<file path="config.mk">
export PLATFORM = asap7
export DESIGN_NAME = alu_arbiter
export DESIGN_NICKNAME = d
export VERILOG_FILES = /design/src/rtl/alu_arbiter.sv
export SDC_FILE = /design/constraint.sdc
export NUM_CORES = 1
export LEC_CHECK = 0
export BUFFER_PORTS_ARGS = -buffer_cell BUFx2_ASAP7_75t_R
export CAP_MARGIN = 20
export CORE_ASPECT_RATIO = 0.75
export CORE_UTILIZATION = 55
export CORNER = TC
export DETAILED_ROUTE_END_ITERATION = 10
export PLACE_DENSITY = 0.75
export SETUP_SLACK_MARGIN = 50.0
export SLEW_MARGIN = 20
export SYNTH_ARGS = -nofsm -noshare
export SYNTH_HDL_FRONTEND = slang
export SYNTH_SLANG_ARGS = --single-unit
</file>
<file path="constraint.sdc">
# times in ps, capacitances in fF
create_clock -name clk -period 565 [get_ports clk]
set_input_delay 113 -clock clk [delete_from_list [all_inputs] [get_ports clk]]
set_output_delay 113 -clock clk [all_outputs]
set_load 1 [all_outputs]
</file>
<file path="src/rtl/alu_arbiter.sv">
// alu_arbiter: round-robin valid/ready arbiter sharing one 16-bit alu between two requesters.
// One operation in flight: IDLE accepts, EXEC computes from registered operands, RESP holds the result.
module alu (
  input  logic [15:0] in1,
  input  logic [15:0] in2,
  input  logic [2:0]  op,
  input  logic        sel,
  output logic [15:0] out,
  output logic        carry
);
  logic [15:0] a, b;
  logic [16:0] sum;
  assign a = sel ? in2 : in1;
  assign b = sel ? in1 : in2;
  assign sum = {1'b0, a} + {1'b0, b};
  // carry is only meaningful for add; callers must mask it for other ops
  assign carry = sum[16];
  always_comb begin
    out = op == 3'b001 ? sum[15:0] :
          op == 3'b010 ? a - b :
          op == 3'b011 ? a & b :
          op == 3'b100 ? a | b :
          op == 3'b101 ? a ^ b :
          op == 3'b110 ? (|b[15:4] ? 16'h0 : a << b[3:0]) :
          op == 3'b111 ? (|b[15:4] ? 16'h0 : a >> b[3:0]) : 16'h0;
  end
endmodule

module alu_arbiter #(
  parameter logic PRIO_INIT = 1'b0
) (
  input  logic        clk,
  input  logic        rst_n,
  input  logic        req0_valid,
  output logic        req0_ready,
  input  logic [15:0] req0_in1,
  input  logic [15:0] req0_in2,
  input  logic [2:0]  req0_op,
  input  logic        req0_sel,
  input  logic        req1_valid,
  output logic        req1_ready,
  input  logic [15:0] req1_in1,
  input  logic [15:0] req1_in2,
  input  logic [2:0]  req1_op,
  input  logic        req1_sel,
  output logic        rsp_valid,
  input  logic        rsp_ready,
  output logic        rsp_id,
  output logic [15:0] rsp_out,
  output logic        rsp_sign,
  output logic        rsp_zero,
  output logic        rsp_carry,
  output logic        rsp_err,
  output logic [15:0] ops_done
);
  typedef enum logic [1:0] {IDLE, EXEC, RESP} state_t;
  state_t state, state_nx;
  logic prio, gnt, take;
  logic [15:0] in1_q, in2_q, alu_out;
  logic [2:0] op_q;
  logic sel_q, id_q, alu_carry;
  assign gnt = (req0_valid & req1_valid) ? prio : req1_valid;
  assign req0_ready = state == IDLE & req0_valid & ~gnt;
  assign req1_ready = state == IDLE & req1_valid & gnt;
  assign take = req0_ready | req1_ready;
  assign rsp_valid = state == RESP;
  always_comb begin
    state_nx = state;
    state_nx = state == IDLE ? (take ? EXEC : IDLE) :
               state == EXEC ? RESP : (rsp_ready ? IDLE : RESP);
  end
  always_ff @(posedge clk or negedge rst_n)
    if (!rst_n) state <= IDLE;
    else state <= state_nx;
  alu u_alu (.in1(in1_q), .in2(in2_q), .op(op_q), .sel(sel_q), .out(alu_out), .carry(alu_carry));
  always_ff @(posedge clk or negedge rst_n) begin
    if (!rst_n) begin
      in1_q <= '0;
      in2_q <= '0;
      op_q <= '0;
      sel_q <= 1'b0;
      id_q <= 1'b0;
    end else if (take) begin
      in1_q <= gnt ? req1_in1 : req0_in1;
      in2_q <= gnt ? req1_in2 : req0_in2;
      op_q <= gnt ? req1_op : req0_op;
      sel_q <= gnt ? req1_sel : req0_sel;
      id_q <= gnt;
    end
  end
  always_ff @(posedge clk or negedge rst_n) begin
    if (!rst_n) begin
      rsp_id <= 1'b0;
      rsp_out <= '0;
      rsp_sign <= 1'b0;
      rsp_zero <= 1'b0;
      rsp_carry <= 1'b0;
      rsp_err <= 1'b0;
    end else if (state == EXEC) begin
      rsp_id <= id_q;
      rsp_out <= alu_out;
      rsp_sign <= alu_out[15];
      rsp_zero <= alu_out == 16'h0;
      rsp_carry <= op_q == 3'b001 & alu_carry;
      rsp_err <= op_q == 3'b000;
    end
  end
  // the requester just served loses priority on the response handshake
  always_ff @(posedge clk or negedge rst_n) begin
    if (!rst_n) begin
      ops_done <= '0;
      prio <= PRIO_INIT;
    end else if (rsp_valid & rsp_ready) begin
      ops_done <= ops_done + 16'd1;
      prio <= ~rsp_id;
    end
  end
endmodule

</file>
== Yosys cells after proc, flatten, opt, wreduce, memory -nomap -nowiden ==
Index checks and enable logic that the tools add are counted.
Cells by class
  add/sub/neg operators: 3
  equality and inequality tests: 9
  shifts and indexed selects: 2
  multiplexer cells: 20
  bitwise logic cells: 13
  reduce and logical (&&, ||, !) cells: 4
Operators by type and width (number)
  16-bit 2-to-1 mux: 13
  16-bit by 16-bit adder with 17-bit output: 1
  16-bit by 1-bit adder with 16-bit output (second input constant): 1
  16-bit AND: 1
  16-bit logical NOT: 1
  16-bit OR: 1
  16-bit by 4-bit left shift with 16-bit output: 1
  16-bit by 4-bit right shift with 16-bit output: 1
  16-bit subtractor: 1
  16-bit bitwise XOR: 1
  3-bit equality test (second input constant): 4
  12-bit OR reduction: 1
  1-bit AND: 7
  3-bit by 2-bit equality test with 1-bit output (second input constant): 2
  2-bit 2-to-1 mux: 3
  3-bit by 1-bit equality test with 1-bit output (second input constant): 1
  3-bit logical NOT: 1
  1-bit 2-to-1 mux: 3
  3-bit 2-to-1 mux: 1
  2-bit by 1-bit equality test with 1-bit output (second input constant): 1
  2-bit equality test (second input constant): 1
  2-bit logical NOT: 1
  1-bit inverter: 2
  1-bit OR: 1
Word-level totals
  bits in registers: 77
  input bits: 77
  output and inout bits: 40
  logic and storage cells: 65

== Longest topological paths before layout ==
  depth in word-level cells: 11
  mapped depth: 14
  depth with buffers taken out: 13

== Modules after synthesis ==
From an unflattened synthesis, not the netlist that was laid out.
Unflattened totals
  cells, all modules: 1167
  area total of the unflattened synthesis: 135.055 um2
By module, submodules not included
  alu: times used 1, cells an instance 747, area an instance 73.294 um2, sequential area each 0.000 um2
  alu_arbiter: times used 1, cells an instance 420, area an instance 61.761 um2, sequential area each 28.810 um2

== Worst setup path before layout ==
Ideal clock, no wire load.
  path kind: in2reg
  start point: input rsp_ready
  end point: register ops_done[15]
  library setup time: 24.6 ps
  data arrival time: 475.5 ps
  slack: 64.9 ps
  stages on the path: 11
  path buffers: 0
  path through: INVx1 OR3x2 OR4x1 OR2x2 OR3x1 OR3x1 OR3x1 OR3x1 OR3x1 OR2x2 XNOR2x1
Between the ends
  longest elaborated chain between the ends: 1
Ends and longest elaborated chain
  start, declared: line 47  | input logic rsp_ready,
  1-bit AND: line 113  | end else if (rsp_valid & rsp_ready) begin
  end signal, assigned: line 114  | ops_done <= ops_done + 16'd1;
  end, declared: line 54  | output logic [15:0] ops_done
No other way between the ends.
A chain may end at the register's enable or synchronous reset.

== Worst setup path after layout ==
  start point: register sel_q
  end point: register rsp_zero
Between the ends
  longest elaborated chain between the ends: 11
  elaborated cells on any way between the ends: 20
  those cells by class: add/sub (2); shift (2); mux (11); bitwise (3); reduce/logical (2)
Ends and longest elaborated chain
  start, declared: line 61  | logic sel_q, id_q, alu_carry;
  start signal, assigned: line 87  | sel_q <= gnt ? req1_sel : req0_sel;
  16-bit 2-to-1 mux, on equally long branches: line 13, 14
  16-bit by 4-bit right shift with 16-bit output or 12-bit OR reduction (tied branches): line 25, 24
  16-bit 2-to-1 mux (2 in series): line 25  | op == 3'b111 ? (|b[15:4] ? 16'h0 : a >> b[3:0]) : 16'h0;
  16-bit 2-to-1 mux: line 24  | op == 3'b110 ? (|b[15:4] ? 16'h0 : a << b[3:0]) :
  16-bit 2-to-1 mux: line 23  | op == 3'b101 ? a ^ b :
  16-bit 2-to-1 mux: line 22  | op == 3'b100 ? a | b :
  16-bit 2-to-1 mux: line 21  | op == 3'b011 ? a & b :
  16-bit 2-to-1 mux: line 20  | op == 3'b010 ? a - b :
  16-bit 2-to-1 mux (*): line 19  | out = op == 3'b001 ? sum[15:0] :
  16-bit logical NOT (*): line 103  | rsp_zero <= alu_out == 16'h0;
  end signal, assigned: line 96  | rsp_zero <= 1'b0;
  end signal, assigned: line 103
  end, declared: line 51  | output logic rsp_zero,
Every way passes the cells marked *; elsewhere a longest branch is shown, timed or not.

==> metrics <==
Tot GR Track Use=0.131; Mapped Avg Cell Area=0.116 um2; # DRC=0; Routed M2 length=1220 um; skew final=approximately 5.2 ps; CTS tree=done; hold_ws=about 58 ps; initial core utilization=0.564; sequential fraction of the synthesis area=0.224; Max-slew headroom=0.365; cts bufs inserted=9; synthesized area=129 um2; number of DRC markers in iteration 0=349; final worst path period need=between 500 and 600 ps; Final Setup Violations=0; Yosys top cell by area=DFFASRHQNx1; Adder-Cell Fraction of Synth Area=0.0195; FP Rows=48; Simple-Gate Fraction of Synth Area=0.262; Root Driver=BUFx4; RePlAce Congestion=0.621; fin cells=approximately 1,400; Compound-Gate Fraction of Synth Area=0.347; Max Slew Vio Count=0; Worst-Margin Slew=203 ps; M4 Wirelength=534 um; Max Cap Viol=0; Cells after Synth=approximately 1,100; number of global-route vias before repair=9,615; wire length per cell=between 2 and 2.5 um; Max Used Layer=M5; CTS sink cnt=76; critical path class=reg2reg; core area=228 um2; Final Hold Vio Count=0; share of post-route cells with drive strength above 1=0.419; PostCTS Resize Cnt=0; TNS Setup=0 ps; dpl hpwl=2570 um; Req. time, crit path=~630 ps; Hold Path Class=reg2reg; Synth Warn #=1; Final period util=0.890; Reg clk slew, reported paths=~26 ps; Arr. time, crit path=566 ps; cell area after placement=around 140 um2; io pins=between 100 and 150; share of the synthesized area in the top cell type=0.224; crit path launch type=flip-flop; Layout Nets=1,337; Clock Path Buffers=2; largest family of logic cells by synthesized area=compound AO/OA/AOI/OAI gates; Vias=11,100; die area=300 um2; top_reg_cell synth=DFFASRHQNx1; #FFs+latches synth=76; Final Cell Area=141 um2; Detailed Routing Iterations Pass 1=4; final wirelength=between 3000 and 4000 um; # diodes=0; largest net degree at the start of global routing=77; fmax=1990 MHz; number of I/O port buffers=116; die height=~15 um; Die Width=19.7 um; post-synth cell types=between 40 and 50; first-pass GRT wire length=between 5000 and 6000 um; XOR/XNOR Fraction of Synth Area=0.0537; vias per cell=8.20; ys async rst share=1.00; commonest non-fill, non-tap cell in the layout=INVx1; Layout area overhead=9.94%; status=complete, no violations; later-pin clock latency in the skew report=around 69 ps; M3 wire length=1470 um; Placed Instances=1,338; Worst Path Max Fanout=50; gr ovfl total=0; RSZ-0062 raised after global routing=no; Critical Path Sink Type=flip-flop; commonest non-fill, non-tap cells in the layout=INVx1 (120), BUFx2 (116), AO21x1 (90); Antenna Nets Post-Route=0; CTS H-tree depth=3; Synth area leaders=DFFASRHQNx1 (22%), OA211x2 (7.7%), AO21x1 (6.2%)
-- final timing paths --
check                      startpoint    endpoint  cells past startpoint  slack, ps
min                        rsp_out[5]  rsp_out[5]                      1         58
max                             sel_q    rsp_zero                     12         62
max reg2reg                     sel_q    rsp_zero                     12         62
max in group asynchronous       rst_n  rsp_out[2]                      2        439
min in group asynchronous       rst_n   in2_q[11]                      2         61
min reg2reg                rsp_out[5]  rsp_out[5]                      1         58
-- worst max-delay path, cell delays in order (launching register included) --
cell and delay (ps):
DFFASRHQNx1 68, BUFx6f 40, AND2x2 39, AO21x1 54, AND2x2 44, AO33x2 43
OR3x1 30, OA211x2 38, OA31x2 28, OA211x2 37, AND4x1 19, AND3x1 15
AO32x1 30
-- Yosys cell counts, types with 6 or more instances --
cell type	instances
OR4x1	10
XOR2x2	6
OA211x2	85
BUFx2	90
MAJx2	16
AND3x1	48
OR3x1	81
NOR2x1	13
OA21x2	61
AO221x1	16
AND2x2	67
XNOR2x2	36
OR2x2	55
AO21x1	91
OAI21x1	23
AOI21x1	53
AO33x2	7
OA222x2	7
OA22x2	8
AND4x1	15
INVx1	120
NAND2x1	78
DFFASRHQNx1	76
AO32x1	13
-- through the flow --
| step | setup slack, ps | utilization |
|---|---|---|
| 2_1_floorplan | 64.9 | - |
| 3_3_place_gp | 34.7 | 0.611 |
| 3_5_place_dp | 28.4 | 0.611 |
| 4_1_cts | 66.2 | 0.618 |
| 5_1_grt | 54.8 | 0.620 |
| 6_report | 61.9 | 0.620 |
-- logic make-up after synthesis --
group,Yosys count
xor gates and xnor gates,43
other,1
DFF,76
and+or+nand+nor,376
AOI/OAI and AO/OA,387
adders and majority gates,18
buffers and inverters,212
-- per-layer routing --
layer	vias to the layer above	global-route usage
M4	53	0.0552
M2	5998	0.330
M1	4160	-
M7	-	0
M5	0	0.0176
M3	938	0.238
M6	0	0
-- registers in the layout, indices dropped and copies added (netlist names) --
name,count
id_q,1
in1_q,16
in2_q,16
op_q,3
ops_done,16
prio,1
rsp_carry,1
rsp_err,1
rsp_id,1
rsp_out,16
rsp_zero,1
sel_q,1
state,2
-- final cells by class --
cell class,instances,area [um2]
clock buffer,10,1.09
clock inverter,6,0.583
fill,1332,86.7
inverter,121,5.31
multi-input combinational,824,87.8
sequential,76,28.8
tap,96,2.80
tie,76,3.32
timing repair buffer,150,11.7
-- what timing repair did --
item | CTS | global route
setup buffers | 0 | 5
hold buffers | 0 | 0
endpoints found under the setup margin | 0 | 1
Power is not shown: default switching activity piles up to over one toggle a cycle in this logic, so the estimate is an artifact.
